==> src/rtl/reg_arbiter_pkg.sv <==
// Shared widths, state encoding and default lock timeout for the register-file arbiter.
package reg_arb_pkg;

  localparam int ADDR_W           = 6;
  localparam int DATA_W           = 8;
  localparam int LOCK_TIMEOUT_DEF = 255;

  typedef enum logic {
    IDLE   = 1'b0,
    LOCKED = 1'b1
  } arb_state_e;

endpackage

==> src/rtl/reg_arbiter_rr_pick.sv <==
// Round-robin picker: first requesting index at or above ptr, wrapping to 0; one-hot result.
module rr_pick #(
  parameter int N     = 3,
  parameter int PTR_W = 2
) (
  input  logic [N-1:0]     req,
  input  logic [PTR_W-1:0] ptr,
  output logic [N-1:0]     gnt
);

  logic found;

  always_comb begin
    gnt   = '0;
    found = 1'b0;
    for (int k = 0; k < N; k++) begin
      if (!found && req[(int'(ptr) + k) % N]) begin
        gnt[(int'(ptr) + k) % N] = 1'b1;
        found                    = 1'b1;
      end
    end
  end

endmodule

==> src/rtl/reg_arbiter.sv <==
// Multi-requester arbiter in front of a single-port register file, with ownership locking.
// Optional forced lock release on an idle owner is built when REG_ARB_LOCK_TIMEOUT_EN is defined.
//
// state  | meaning
// IDLE   | round-robin arbitration among all requesters
// LOCKED | only owner_q may be granted
module reg_arbiter
  import reg_arb_pkg::*;
#(
  parameter int NUM_REQ      = 3,
  parameter int LOCK_TIMEOUT = LOCK_TIMEOUT_DEF
) (
  input  logic                      clock,
  input  logic                      reset,
  input  logic [NUM_REQ-1:0]        req,
  input  logic [NUM_REQ-1:0]        req_we,
  input  logic [NUM_REQ-1:0]        req_lock,
  input  logic [NUM_REQ*ADDR_W-1:0] req_addr,
  input  logic [NUM_REQ*DATA_W-1:0] req_wdata,
  output logic [NUM_REQ-1:0]        gnt,
  output logic [NUM_REQ-1:0]        rsp_valid,
  output logic [DATA_W-1:0]         rsp_data,
  output logic [ADDR_W-1:0]         rf_address,
  output logic                      rf_write_en,
  output logic [DATA_W-1:0]         rf_wr_data,
  output logic                      rf_read_en,
  input  logic [DATA_W-1:0]         rf_rd_data,
  output logic                      lock_timeout
);

  localparam int PTR_W = (NUM_REQ > 1) ? $clog2(NUM_REQ) : 1;

  if (NUM_REQ < 2 || NUM_REQ > 8) begin : g_bad_num_req
    $error("reg_arbiter: NUM_REQ must be 2..8");
  end
  if (LOCK_TIMEOUT < 1 || LOCK_TIMEOUT > 255) begin : g_bad_lock_timeout
    $error("reg_arbiter: LOCK_TIMEOUT must be 1..255");
  end

  arb_state_e          state_q, state_d;
  logic [PTR_W-1:0]    rr_ptr_q, rr_ptr_d;
  logic [PTR_W-1:0]    owner_q, owner_d;
  logic [NUM_REQ-1:0]  rd_pend_q, rd_pend_d;
  logic [NUM_REQ-1:0]  rsp_valid_q, rsp_valid_d;
  logic [ADDR_W-1:0]   rf_address_q, rf_address_d;
  logic [DATA_W-1:0]   rf_wr_data_q, rf_wr_data_d;
  logic                rf_write_en_q, rf_write_en_d;
  logic                rf_read_en_q, rf_read_en_d;

  logic [NUM_REQ-1:0]  rr_gnt, owner_oh;
  logic [PTR_W-1:0]    sel_idx, sel_inc, owner_inc;
  logic                xfer, sel_we, sel_lock;
  logic [ADDR_W-1:0]   sel_addr;
  logic [DATA_W-1:0]   sel_wdata;
  logic                to_fire;

  rr_pick #(.N(NUM_REQ), .PTR_W(PTR_W)) u_rr_pick (
    .req (req),
    .ptr (rr_ptr_q),
    .gnt (rr_gnt)
  );

  always_comb begin
    owner_oh          = '0;
    owner_oh[owner_q] = 1'b1;
    gnt  = (state_q == LOCKED) ? (req & owner_oh) : rr_gnt;
    xfer = |gnt;

    sel_idx   = '0;
    sel_we    = 1'b0;
    sel_lock  = 1'b0;
    sel_addr  = '0;
    sel_wdata = '0;
    for (int i = 0; i < NUM_REQ; i++) begin
      if (gnt[i]) begin
        sel_idx   = PTR_W'(i);
        sel_we    = req_we[i];
        sel_lock  = req_lock[i];
        sel_addr  = req_addr[i*ADDR_W +: ADDR_W];
        sel_wdata = req_wdata[i*DATA_W +: DATA_W];
      end
    end

    sel_inc   = (sel_idx == PTR_W'(NUM_REQ - 1)) ? '0 : sel_idx + PTR_W'(1);
    owner_inc = (owner_q == PTR_W'(NUM_REQ - 1)) ? '0 : owner_q + PTR_W'(1);
  end

`ifdef REG_ARB_LOCK_TIMEOUT_EN
  // Down-counter reloaded on lock entry and every owner transfer; terminal count at zero.
  localparam logic [7:0] TMR_LOAD = 8'(LOCK_TIMEOUT - 1);

  logic [7:0] tmr_q, tmr_d;

  always_comb begin
    tmr_d   = tmr_q;
    to_fire = 1'b0;
    if (state_q == LOCKED) begin
      if (xfer) begin
        tmr_d = TMR_LOAD;
      end else if (tmr_q == 8'd0) begin
        to_fire = 1'b1;
      end else begin
        tmr_d = tmr_q - 8'd1;
      end
    end else if (xfer && sel_lock) begin
      tmr_d = TMR_LOAD;
    end
  end

  always_ff @(posedge clock or posedge reset) begin
    if (reset) tmr_q <= '0;
    else       tmr_q <= tmr_d;
  end
`else
  assign to_fire = 1'b0;
`endif

  assign lock_timeout = to_fire;

  always_comb begin
    state_d       = state_q;
    owner_d       = owner_q;
    rr_ptr_d      = rr_ptr_q;
    rf_write_en_d = 1'b0;
    rf_read_en_d  = 1'b0;
    rf_address_d  = '0;
    rf_wr_data_d  = '0;
    rd_pend_d     = '0;
    rsp_valid_d   = rd_pend_q;

    if (xfer) begin
      rr_ptr_d      = sel_inc;
      rf_address_d  = sel_addr;
      rf_write_en_d = sel_we;
      rf_read_en_d  = !sel_we;
      rf_wr_data_d  = sel_we ? sel_wdata : '0;
      rd_pend_d     = sel_we ? '0 : gnt;
    end

    case (state_q)
      IDLE: begin
        if (xfer && sel_lock) begin
          state_d = LOCKED;
          owner_d = sel_idx;
        end
      end
      LOCKED: begin
        if (xfer && !sel_lock) begin
          state_d = IDLE;
        end else if (to_fire) begin
          state_d  = IDLE;
          rr_ptr_d = owner_inc;
        end
      end
      default: state_d = IDLE;
    endcase
  end

  // Clearing rd_pend_q/rsp_valid_q here drops any read still in the pipe.
  always_ff @(posedge clock or posedge reset) begin
    if (reset) begin
      state_q       <= IDLE;
      owner_q       <= '0;
      rr_ptr_q      <= '0;
      rd_pend_q     <= '0;
      rsp_valid_q   <= '0;
      rf_address_q  <= '0;
      rf_wr_data_q  <= '0;
      rf_write_en_q <= 1'b0;
      rf_read_en_q  <= 1'b0;
    end else begin
      state_q       <= state_d;
      owner_q       <= owner_d;
      rr_ptr_q      <= rr_ptr_d;
      rd_pend_q     <= rd_pend_d;
      rsp_valid_q   <= rsp_valid_d;
      rf_address_q  <= rf_address_d;
      rf_wr_data_q  <= rf_wr_data_d;
      rf_write_en_q <= rf_write_en_d;
      rf_read_en_q  <= rf_read_en_d;
    end
  end

  assign rf_address  = rf_address_q;
  assign rf_wr_data  = rf_wr_data_q;
  assign rf_write_en = rf_write_en_q;
  assign rf_read_en  = rf_read_en_q;
  assign rsp_valid   = rsp_valid_q;
  assign rsp_data    = (|rsp_valid_q) ? rf_rd_data : '0;

endmodule

==> config.mk <==
export PLATFORM = ihp-sg13g2
export DESIGN_NAME = reg_arbiter
export DESIGN_NICKNAME = d
export VERILOG_FILES = /design/src/rtl/reg_arbiter_pkg.sv /design/src/rtl/reg_arbiter_rr_pick.sv /design/src/rtl/reg_arbiter.sv
export SDC_FILE = /design/constraint.sdc
export NUM_CORES = 1
export LEC_CHECK = 0
export BUFFER_PORTS_ARGS = -buffer_cell sg13g2_buf_4
export CAP_MARGIN = 40
export CELL_PAD_IN_SITES_DETAIL_PLACEMENT = 1
export CELL_PAD_IN_SITES_GLOBAL_PLACEMENT = 2
export CORE_ASPECT_RATIO = 0.8
export CORE_MARGIN = 22
export CORE_UTILIZATION = 26
export DETAILED_ROUTE_END_ITERATION = 10
export PLACE_DENSITY = 0.81
export SLEW_MARGIN = 15
export SYNTH_ARGS = -nofsm -noshare
export SYNTH_HDL_FRONTEND = slang
export SYNTH_SLANG_ARGS = --single-unit
==> constraint.sdc <==
create_clock -name clock -period 1.7 [get_ports clock]
set_input_delay 0.51 -clock clock [delete_from_list [all_inputs] [get_ports clock]]
set_output_delay 0.51 -clock clock [all_outputs]
set_load 0.02 [all_outputs]
### Word-level counts from Yosys, hierarchy flattened

Index checks and enable logic that the tools add are counted.
Widths: inputs -> output; s select.

| word-level totals | value |
|---|---|
| flip-flop bits (word level) | 27 |
| bits of input ports | 61 |
| output and inout port bits | 31 |
| word-level logic and storage cells | 92 |

| cells by class | value |
|---|---|
| add/sub/neg operators | 3 |
| div/mod/pow operators | 3 |
| order comparisons | 8 |
| equal/unequal tests | 1 |
| multiplexer cells | 49 |
| bitwise logic cells | 4 |
| reduce and logical (&&, ||, !) cells | 15 |

Operator list:

| kind | number |
|---|---|
| $ge 32x1->1 const B | 3 |
| $lt 32x4->1 const B | 3 |
| $mod 32x3->32 const B | 2 |
| $mux 8 | 6 |
| $mod 3x3->32 const B | 1 |
| $mux 6 | 4 |
| $mux 1 | 23 |
| $mux 3 | 6 |
| $demux 1 s2 | 4 |
| $logic_and 1x1->1 | 8 |
| $bmux 1 s2 | 3 |
| $or 3x3->3 | 2 |
| $reduce_or 3->1 | 2 |
| $logic_not 1->1 | 4 |
| $mux 2 | 2 |
| $add 2x1->3 const B | 1 |
| $add 2x2->3 const B | 1 |
| $and 3x3->3 | 1 |
| $lt 2x3->1 const B | 1 |
| $add 2x1->2 const B | 1 |
| $eq 2x2->1 const B | 1 |
| $ge 2x1->1 const B | 1 |
| $pmux 1 s2 | 1 |
| $reduce_and 2->1 | 1 |
| $not 1->1 | 1 |

### Longest topological paths before layout

Gate-level depths: netlist of run 1.

| depth | value |
|---|---|
| depth in word-level cells | 19 |
| gate-level depth with buffers | 9 |
| mapped depth without buffers | 7 |

### By module

Synthesis of run 1 repeated with hierarchy kept, for this count alone.

| second synthesis, totals | value |
|---|---|
| cells, all modules | 180 |
| area, all modules | 2767.9 um^2 |

By module, submodules not included:

| module | times used | cells an instance | area an instance (um^2) | sequential area each (um^2) |
|---|---|---|---|---|
| reg_arbiter | 1 | 167 | 2653.6 | 1322.7 |
| rr_pick | 1 | 13 | 114.3 | 0.0 |

### Worst setup path after synthesis of run 1

No wires, ideal clock.

| path | value |
|---|---|
| path type | input port to output port |
| from | input port req[1] |
| to | output port gnt[0] |
| arrival time | 1135 ps |
| data required time | 1190 ps |
| path slack | 55 ps |
| cell stages on the path | 5 |
| path buffers | 2 |
| path through | or2_1 > a21o_1 > o21ai_1 > buf_2 > buf_2 |

| on the way | value |
|---|---|
| longest elaborated chain between the ends | 11 |
| elaborated cells between the ends (all ways) | 21 |
| those cells by class | mux: 15; bitwise: 2; reduce/logical: 4 |

Ends and longest elaborated chain:

| element | RTL line | source |
|---|---|---|
| start: declaration | reg_arbiter.sv:15 | `input logic [NUM_REQ-1:0] req,` |
| $bmux 1 s2 | reg_arbiter_rr_pick.sv:17 | `if (!found && req[(int'(ptr) + k) % N]) begin` |
| $mux 1 (implied by the code) (2 in a row) | reg_arbiter_rr_pick.sv:17 |  |
| $mux 1 | reg_arbiter_rr_pick.sv:17 |  |
| $logic_not 1->1 | reg_arbiter_rr_pick.sv:17 |  |
| $logic_and 1x1->1 | reg_arbiter_rr_pick.sv:17 |  |
| $mux 1 | reg_arbiter_rr_pick.sv:17 |  |
| $logic_not 1->1 | reg_arbiter_rr_pick.sv:17 |  |
| $logic_and 1x1->1 | reg_arbiter_rr_pick.sv:17 |  |
| $mux 3 (*) | reg_arbiter_rr_pick.sv:17 |  |
| $mux 3 (*) | reg_arbiter.sv:66 | `gnt = (state_q == LOCKED) ? (req & owner_oh) : rr_gnt;` |
| end: declaration | reg_arbiter.sv:20 | `output logic [NUM_REQ-1:0] gnt,` |

Mark *: on every way between the ends. The rest lies on a longest branch, timed or not. The select of a mux whose other input is x is not followed.

### Worst setup path in the final report of run 1

Same ends and word-level chain as after synthesis.

==> results of run 1 <==
cell type report:
type	instances	area (µm²)	area share, %
Timing Repair Buffer	106	1460	38.3
Sequential cell	27	1320	34.7
Multi-Input combinational cell	82	827	21.7
Inverter	22	120	3.14
Clock buffer	5	72.6	1.90
Tie cell	1	7.26	0.190
Clock inverter	1	5.44	0.143
layout by cell type, fill, tap and decap left out, drive strengths merged, types with 2 or more instances in the layout:
master	count
a221oi	8
a21o	5
dfrbpq	27
nand4	2
nor3	2
a22oi	18
or2	9
inv	23
nor2	8
buf	111
nor2b	12
nand2	2
and2	2
o21ai	12
how the worst min path moves through the flow:
stage | startpoint | to | cells past startpoint
after floorplan | rd_pend_q[0] | rsp_valid[0] | 0
after global placement | rd_pend_q[2] | rsp_valid[2] | 0
after detailed placement | rd_pend_q[1] | rsp_valid[1] | 0
after CTS | rd_pend_q[0] | rsp_valid[0] | 0
after global routing | rd_pend_q[1] | rsp_valid[1] | 0
final | rd_pend_q[0] | rsp_valid[0] | 0
worst max-delay path: stages:
cell,delay [ns]
buf_4,0.06
or2_1,0.10
a21o_1,0.11
o21ai_1,0.09
buf_4,0.14
buf_4,0.11
cells by family (layout without fill, tap and decap cells):
logic type / count (synthesis) / in the layout / synth area share [%]
buffers and inverters: 33 / 134 / 10.2
AOI/OAI and AO/OA: 44 / 44 / 20.5
and+or+nand+nor: 38 / 38 / 13.9
DFF: 27 / 27 / 55.1
other: 1 / 1 / 0.302
sequential cells by signal (all words and copies together), names as in the netlist:
signal       count
state_q          1
rf_read_en       1
rsp_valid        3
owner_q          2
rf_address       6
rd_pend_q        3
rf_wr_data       8
rr_ptr_q         2
rf_write_en      1
layer usage:
layer	vias to the layer above	share of wire (%)	track usage (%)	wire length, µm
Metal1	711	-	-	-
Metal5	-	0	0	0
Metal3	2	48	8.42	3440
Metal4	0	0.097	0	7
Metal2	551	52	11.8	3770
stage by stage:
step	util [%]	area [µm²]	setup WS [ns]	power, mW	hold slack [ns]
finish	42.9	3820	0.0604	2.61	0.200
global route	42.9	3820	0.00363	2.77	0.205
detailed placement	42.0	3740	0.0300	2.41	0.185
floorplan	-	2400	0.0553	1.86	0.184
CTS	42.9	3820	0.0461	2.66	0.202
global placement	42.0	3740	0.0449	2.40	0.184
Yosys cell counts:
| cell type | count | area, µm² |
|---|---|---|
| o21ai_1 | 12 | 109 |
| buf_8 | 1 | 23.6 |
| a221oi_1 | 8 | 116 |
| buf_4 | 3 | 43.5 |
| buf_2 | 4 | 36.3 |
| nand2_1 | 2 | 14.5 |
| a21oi_1 | 1 | 9.07 |
| and2_1 | 2 | 18.1 |
| nor2_1 | 8 | 58.1 |
| a22oi_1 | 18 | 195 |
| nor3_1 | 2 | 18.1 |
| dfrbpq_1 | 27 | 1320 |
| tielo | 1 | 7.26 |
| a21o_1 | 5 | 63.5 |
| nor2b_2 | 1 | 12.7 |
| nand4_1 | 2 | 21.8 |
| buf_1 | 3 | 21.8 |
| nand2b_1 | 1 | 9.07 |
| nor2b_1 | 11 | 99.8 |
| inv_1 | 22 | 120 |
| or2_1 | 9 | 81.6 |
where the power goes:
group | internal (mW) | total [mW] | switching [mW]
Combinational | 0.536 | 1.11 | 0.571
Clock | 0.111 | 0.239 | 0.128
Sequential | 1.20 | 1.26 | 0.0645
Total | 1.84 | 2.61 | 0.764
==> summary.txt, run 1 <==
outcome: completed
worst skew pair latency: 0.19 ns
net count after synthesis: 204
unrepaired setup endpoints after global routing: false
fin cells: 244
hpwl dp: 6240 µm
diodes inserted: 0
CP startpoint: req[1]
Synth Cell Area: 2400 µm²
Fmax: 0.610 GHz
critical path capture point: gnt[0]
RD Place Congestion: 0.576
hold_buf cts: 0
DRC marker count from the first detailed-route iteration: 50
share of layout cells above drive strength 1: 42.2%
synth-to-layout area growth: 58.8%
clock skew: 0.00472 ns
max-fanout violation count: 0
reg2reg end: rf_wr_data[7]
Setup Buffers After CTS: 0
Tmin final: 1.64 ns
VDD IR max: 5010 µV
Die Height: 130 µm
TritonRoute pass-1 iters: 4
initial cell density of the core: 27.0%
HP Class: flop to flop
CTS max path bufs: 2
global-route usage over all layers: 4.96%
R2R Setup Slk: 0.32 ns
Die Area: 19700 µm²
post-CTS sizing: 0
clock buffer count from CTS: 5
Site Rows: 22
global route overflow: 0
Ports: 92
max-cap violation count: 0
final hold violation count: 0
leakage: 327 nW
Slew @ Worst Pin: 0.429 ns
Filler cells: 630
CTS tree: built
Inst Count DP: 238
fin nets: 306
CP max FO: 8
Fin Setup TNS: 0 ns
crit path launch type: input port
die extent in x: 151 µm
Wirelength per Cell: 29.6 µm
Critical Path RT: 1.19 ns
post-synth cell types: 21
first-pass GRT wire length: 10700 µm
CTS root buf: buf_4
Well Taps: 0
htree depth: 2
vias in the first global route: 1442
CTS sink count: 27
Final ANT Viol Nets: 0
Post-Route WL: 7220 µm
Reg-to-Reg Start: rr_ptr_q[1]
port buffer count: 90
pwr/cell area: 683 nW/µm²
Seq/Total Area, Yosys: 55.1%
Core Area: 8900 µm²
syn_area_per_cell: 16.8 µm²
pin count of the biggest net entering global routing: 9
Slew Limit Headroom: 82.9%
Ys Warns: 1
Synth Register Bits: 27
final setup fails: 0
Worst setup EP type: output port
vias per cell: 5.18
DR vias: 1264
Worst-path clk slew: 0.05 ns
Crit path arrival time: 1.13 ns
Final period util: 96.4%
worst r2r path cells: 8
drt drc: 0
Slew Viols, Final: 0
Post-Synthesis Cells: 143
kind of critical path: input port to output port
antenna violations before repair: 0
Power figures use the tool's default switching activity.
==> run 2: changes to the inputs <==
--- a/config.mk
+++ b/config.mk
@@ -13,7 +13,7 @@
 export CORE_MARGIN = 22
 export CORE_UTILIZATION = 26
 export DETAILED_ROUTE_END_ITERATION = 10
-export PLACE_DENSITY = 0.81
+export PLACE_DENSITY = 0.83
 export SLEW_MARGIN = 15
 export SYNTH_ARGS = -nofsm -noshare
 export SYNTH_HDL_FRONTEND = slang
==> run 2 against run 1 <==
- largest cell class unchanged
- first-iteration DRC count grew 12%
- sequential cell count is the same
- via count grew 3.6%
- die area is the same
- sequential share of layout area grew 0.083 points
- hold slack gained 0.00071 ns
==> summary.txt, run 2 (synthesis results as in run 1) <==
outcome: completed
CTS tree: built
diodes inserted: 0 (unchanged)
Well Taps: 0 (unchanged)
worst r2r path cells: 8 (unchanged)
WHS Path Cells: 0 (unchanged)
Slew Limit Headroom: 79.9% (-3.0 points)
Crit path arrival time: 1.14 ns (about the same)
Slew @ Worst Pin: 0.503 ns (+0.0743 ns)
first-pass GRT wire length: 11000 µm (+2.6%)
Fmax: 0.605 GHz (-0.87%)
commonest non-fill, non-tap cell in the layout: buf_4
TritonRoute pass-1 iters: 4 (unchanged)
pwr/cell area: 686 nW/µm² (+0.45%)
crit path launch type: input port
finished layout cell area: 3810 µm² (-0.24%)
CTS sink count: 27 (unchanged)
WP depth: 6 (unchanged)
total power: 2.61 mW (+0.21%)
hpwl dp: 6370 µm (+2.0%)
Metal2 wire length: 3820 µm (+1.4%)
commonest cells after routing, fill and taps aside: 95 x buf_4, 27 x dfrbpq_1, 23 x inv_1, 18 x a22oi_1, 15 x buf_1
Metal3 wire length: 3510 µm (+1.9%)
VDD IR max: 6590 µV (+32%)
share of layout cells above drive strength 1: 40.5% (-1.7 points)
RD Place Congestion: 0.598 (+3.9%)
Site Rows: 22 (unchanged)
R2R Setup Slk: 0.30 ns (-0.02 ns)
leakage: 325 nW (-0.47%)
top layer reached by signal wires: Metal3
CTS max path bufs: 2 (unchanged)
Worst-path clk slew: 0.05 ns (about the same)
Max stage delay on crit path: 0.13 ns (about the same)
DR vias: 1310 (+3.6%)
Final ANT Viol Nets: 0 (unchanged)
Die Area: 19700 µm² (unchanged)
Critical Path RT: 1.19 ns (about the same)
Slowest-stage cell, CP: buf_2
Core Area: 8900 µm² (unchanged)
final setup fails: 0 (unchanged)
Worst setup EP type: output port
Slew Viols, Final: 0 (unchanged)
Wirelength per Cell: 29.7 µm (+0.31%)
vias in the first global route: 1472 (+2.1%)
Tmin final: 1.65 ns (+0.0144 ns)
Final period util: 97.3% (+0.85 points)
DRC marker count from the first detailed-route iteration: 56 (+12%)
CP max FO: 4 (-4)
global-route usage over all layers: 5.12% (+0.15 points)
initial cell density of the core: 27.0% (unchanged)
Ports: 92 (unchanged)
clock buffer count from CTS: 5 (unchanged)
Worst Path Buf+Inv: 3 (unchanged)
CTS root buf: buf_4
critical path, cell by cell: buf_4, or2_1, a21o_1, o21ai_1, buf_2, buf_4
synth-to-layout area growth: 58.5%
worst skew pair latency: 0.19 ns (about the same)
kind of critical path: input port to output port
port buffer count: 90 (unchanged)
Placement Cell Area: 3710 µm² (-0.63%)
htree depth: 2 (unchanged)
clock skew: 0.00425 ns (-0.000471 ns)
unrepaired setup endpoints after global routing: false
pin count of the biggest net entering global routing: 9 (unchanged)
Metal4 WL post-DR: 0 µm (-100%)
vias per cell: 5.30 (+2.4%)
max reg flops: 8 (unchanged)
antenna violations before repair: 0 (unchanged)
HP Class: flop to flop
global route overflow: 0 (unchanged)
fin nets: 309 (+0.98%)
final hold violation count: 0 (unchanged)
Post-Route WL: 7330 µm (+1.5%)
Crit path max-delay family: buffers and inverters
drt drc: 0 (unchanged)
max-fanout violation count: 0 (unchanged)
die extent in x: 151 µm (unchanged)
Die Height: 130 µm (unchanged)
CP most frequent cell: buf_4
max-cap violation count: 0 (unchanged)
[run 2: worst reg2reg max path, stage delays in order (launching register included)]
cell      delay, ns
dfrbpq_1       0.24
buf_1          0.11
a21o_1         0.13
o21ai_1        0.13
buf_1          0.14
buf_2          0.15
a22oi_1        0.11
or2_1          0.12
a221oi_1       0.13
[run 2: final timing paths]
kind | start | to
setup / recovery | req[1] | gnt[0]
hold / removal | rd_pend_q[1] | rsp_valid[1]
max in group asynchronous | reset | rd_pend_q[1]
hold reg to reg | rd_pend_q[1] | rsp_valid[1]
min in group asynchronous | reset | rd_pend_q[2]
setup reg to reg | state_q | rf_wr_data[4]
[run 2: per-stage QoR]
step	setup slack (ns)	cells	hold WS, ns	setup TNS, ns	utilization (%)
6_report	0.0460	247	0.201	0	42.8
5_1_grt	0.00300	247	0.201	0	42.8
4_1_cts	0.0192	245	0.200	0	42.6
3_5_place_dp	-0.00193	239	0.185	-0.00193	41.7
3_3_place_gp	0.0298	239	0.184	0	41.7
2_1_floorplan	0.0553	143	0.184	0	-
[run 2: final cells by class]
| cell class | count | area (µm²) |
|---|---|---|
| Tie cell | 1 | 7.26 |
| Timing Repair Buffer | 109 | 1450 |
| Inverter | 22 | 120 |
| Multi-Input combinational cell | 82 | 827 |
| Fill cell | 638 | 5090 |
| Clock buffer | 5 | 72.6 |
| Clock inverter | 1 | 5.44 |
| Sequential cell | 27 | 1320 |
[run 2: timing repair]
action / 4_1_cts / 5_1_grt
endpoints found under the setup margin: 0 / 1
resized for setup: 0 / 0
setup buffers: 0 / 2
hold buffers: 0 / 0
[run 2: layer usage]
| layer | vias to the layer above | global-route usage [%] |
|---|---|---|
| Metal3 | 0 | 8.47 |
| Metal1 | 716 | - |
| Metal5 | - | 0 |
| Metal4 | 0 | 0 |
| Metal2 | 594 | 12.5 |
[run 2: where the power goes]
| part | internal (mW) | switching [mW] |
|---|---|---|
| Sequential | 1.20 | 0.0669 |
| Clock | 0.111 | 0.128 |
| Combinational | 0.522 | 0.588 |
| Total | 1.83 | 0.783 |
==> run 3: changes to the inputs <==
--- a/config.mk
+++ b/config.mk
@@ -13,7 +13,7 @@
 export CORE_MARGIN = 22
 export CORE_UTILIZATION = 26
 export DETAILED_ROUTE_END_ITERATION = 10
-export PLACE_DENSITY = 0.83
+export PLACE_DENSITY = 0.8
 export SLEW_MARGIN = 15
 export SYNTH_ARGS = -nofsm -noshare
 export SYNTH_HDL_FRONTEND = slang
==> run 3 against run 2 <==
- clock-buffer cell count unchanged
- highest routed layer is now Metal4
- clock power barely moved
- clock skew shrank 0.0013 ns
- largest power group unchanged
==> summary.txt, run 3 (synthesis results as in run 1) <==
Inst Count DP: 241 (+0.84%)
DRC marker count from the first detailed-route iteration: 36 (-36%)
vias in the first global route: 1501 (+2.0%)
combined area of the multi-input logic cells: 827 µm² (unchanged)
crit path launch type: input port
RD Place Congestion: 0.588 (-1.7%)
unrepaired setup endpoints after global routing: true
htree depth: 2 (unchanged)
final hold violation count: 0 (unchanged)
Comb power frac: 42.4% (about the same)
Slew @ Worst Pin: 0.422 ns (-0.0810 ns)
drt drc: 0 (unchanged)
Final period util: 99.1% (+1.8 points)
R2R Setup Slk: 0.28 ns (-0.02 ns)
antenna violations before repair: 0 (unchanged)
Critical Path RT: 1.19 ns (about the same)
Slew Limit Headroom: 83.2% (+3.2 points)
max-cap violation count: 0 (unchanged)
CTS tree: built
Slew Viols, Final: 0 (unchanged)
vias per cell: 5.37 (+1.2%)
Filler cells: 636 (-0.31%)
Reg area: 1320 µm² (unchanged)
Core Area: 8900 µm² (unchanged)
Slowest-stage cell, CP: o21ai_1
Worst-path clk slew: 0.04 ns (about the same)
clock buffer count from CTS: 5 (unchanged)
outcome: completed
share of layout cells above drive strength 1: 39.0% (-1.5 points)
Final ANT Viol Nets: 0 (unchanged)
max-fanout violation count: 0 (unchanged)
final setup fails: 0 (unchanged)
fin nets: 311 (+0.65%)
commonest cells after routing, fill and taps aside: 94 x buf_4, 27 x dfrbpq_1, 23 x inv_1, 20 x buf_1, 18 x a22oi_1
clock skew: 0.00295 ns (-0.00130 ns)
DR vias: 1336 (+2.0%)
VDD IR max: 7220 µV (+9.6%)
Tmin final: 1.68 ns (+0.0309 ns)
die extent in x: 151 µm (unchanged)
first-pass GRT wire length: 10800 µm (-2.0%)
synth-to-layout area growth: 60.1%
global-route usage over all layers: 5.10% (-0.015 points)
Well Taps: 0 (unchanged)
CTS root buf: buf_4
Crit path arrival time: 1.17 ns (+0.03 ns)
Die Area: 19700 µm² (unchanged)
kind of critical path: input port to output port
Net Switching: 0.780 mW (-0.41%)
Clock power frac: 9.1% (about the same)
final worst slack: 0.0151 ns (-0.0309 ns)
critical path, cell by cell: buf_16, or2_1, a21o_1, o21ai_1, buf_4
Max stage delay on crit path: 0.21 ns (+0.08 ns)
hold_buf cts: 0 (unchanged)
max reg flops: 8 (unchanged)
CTS max path bufs: 2 (unchanged)
commonest non-fill, non-tap cell in the layout: buf_4
global route overflow: 0 (unchanged)
hpwl dp: 6390 µm (+0.27%)
initial cell density of the core: 27.0% (unchanged)
Int Power: 1.82 mW (-0.26%)
worst skew pair latency: 0.20 ns (about the same)
Die Height: 130 µm (unchanged)
CTS sink count: 27 (unchanged)
HP Class: flop to flop
register share of total power: 48.5% (about the same)
Post-Route WL: 7390 µm (+0.83%)
Fmax: 0.594 GHz (-1.8%)
Fin Hold WS: 0.197 ns (-0.00338 ns)
TritonRoute pass-1 iters: 4 (unchanged)
port buffer count: 90 (unchanged)
Worst setup EP type: output port
Sw Share: 30.0% (-0.031 points)
pin count of the biggest net entering global routing: 9 (unchanged)
CP max FO: 4 (unchanged)
Ports: 92 (unchanged)
fin cells: 249 (+0.81%)
Wirelength per Cell: 29.7 µm (about the same)
Site Rows: 22 (unchanged)
pwr/cell area: 677 nW/µm² (-1.3%)
diodes inserted: 0 (unchanged)
leakage: 323 nW (-0.78%)
Place WS: -0.0370 ns (-0.0351 ns)
==> run 3: power groups by stage <==
stage	combinational [mW]	sequential (mW)	clock, mW
finish	1.10	1.26	0.238
global route	1.21	1.27	0.270
CTS	1.12	1.26	0.248
detailed placement	1.11	1.28	0
global placement	1.10	1.27	0
floorplan	0.514	1.34	0
==> run 3: metrics by stage <==
stage	area [µm²]	power [mW]	utilization [%]	TNS, ns
after floorplan	2400	1.86	-	0
after global placement	3720	2.37	41.8	0
after detailed placement	3720	2.39	41.8	-0.0574
after CTS	3800	2.63	42.7	0
after global routing	3850	2.75	43.2	-0.0314
final	3850	2.60	43.2	0
==> run 3: final cells by class <==
type / instances / area share (%)
Multi-Input combinational cell: 82 / 21.5
Clock inverter: 1 / 0.142
Inverter: 22 / 3.11
Timing Repair Buffer: 111 / 38.8
Clock buffer: 5 / 1.89
Tie cell: 1 / 0.189
Sequential cell: 27 / 34.4
==> run 3: worst max-delay path: cells and delay by family <==
kind                   cells  cell delay, ns
and+or+nand+nor            1            0.10
AOI/OAI and AO/OA          2            0.32
buffers and inverters      2            0.25
==> run 3: what timing repair did <==
| action | 4_1_cts | 5_1_grt |
|---|---|---|
| gates resized for setup | 0 | 2 |
| hold endpoints to repair | 0 | 0 |
| endpoints found under the setup margin | 0 | 1 |
| setup buffers | 0 | 2 |
==> run 3: final timing paths <==
check / start / to / depth (start not counted)
worst max-delay path: req[2] / gnt[0] / 5
worst max register to register: rr_ptr_q[1] / rf_wr_data[3] / 8
worst min register to register: rd_pend_q[0] / rsp_valid[0] / 0
min in group asynchronous: reset / rf_write_en / 2
max in group asynchronous: reset / state_q / 3
worst min-delay path: rd_pend_q[0] / rsp_valid[0] / 0
==> run 3: per-layer routing <==
layer	vias to the layer above	wire (µm)	track usage, %
Metal3	5	3600	9.13
Metal5	-	0	0
Metal2	612	3760	11.5
Metal4	0	26	0
Metal1	719	-	-
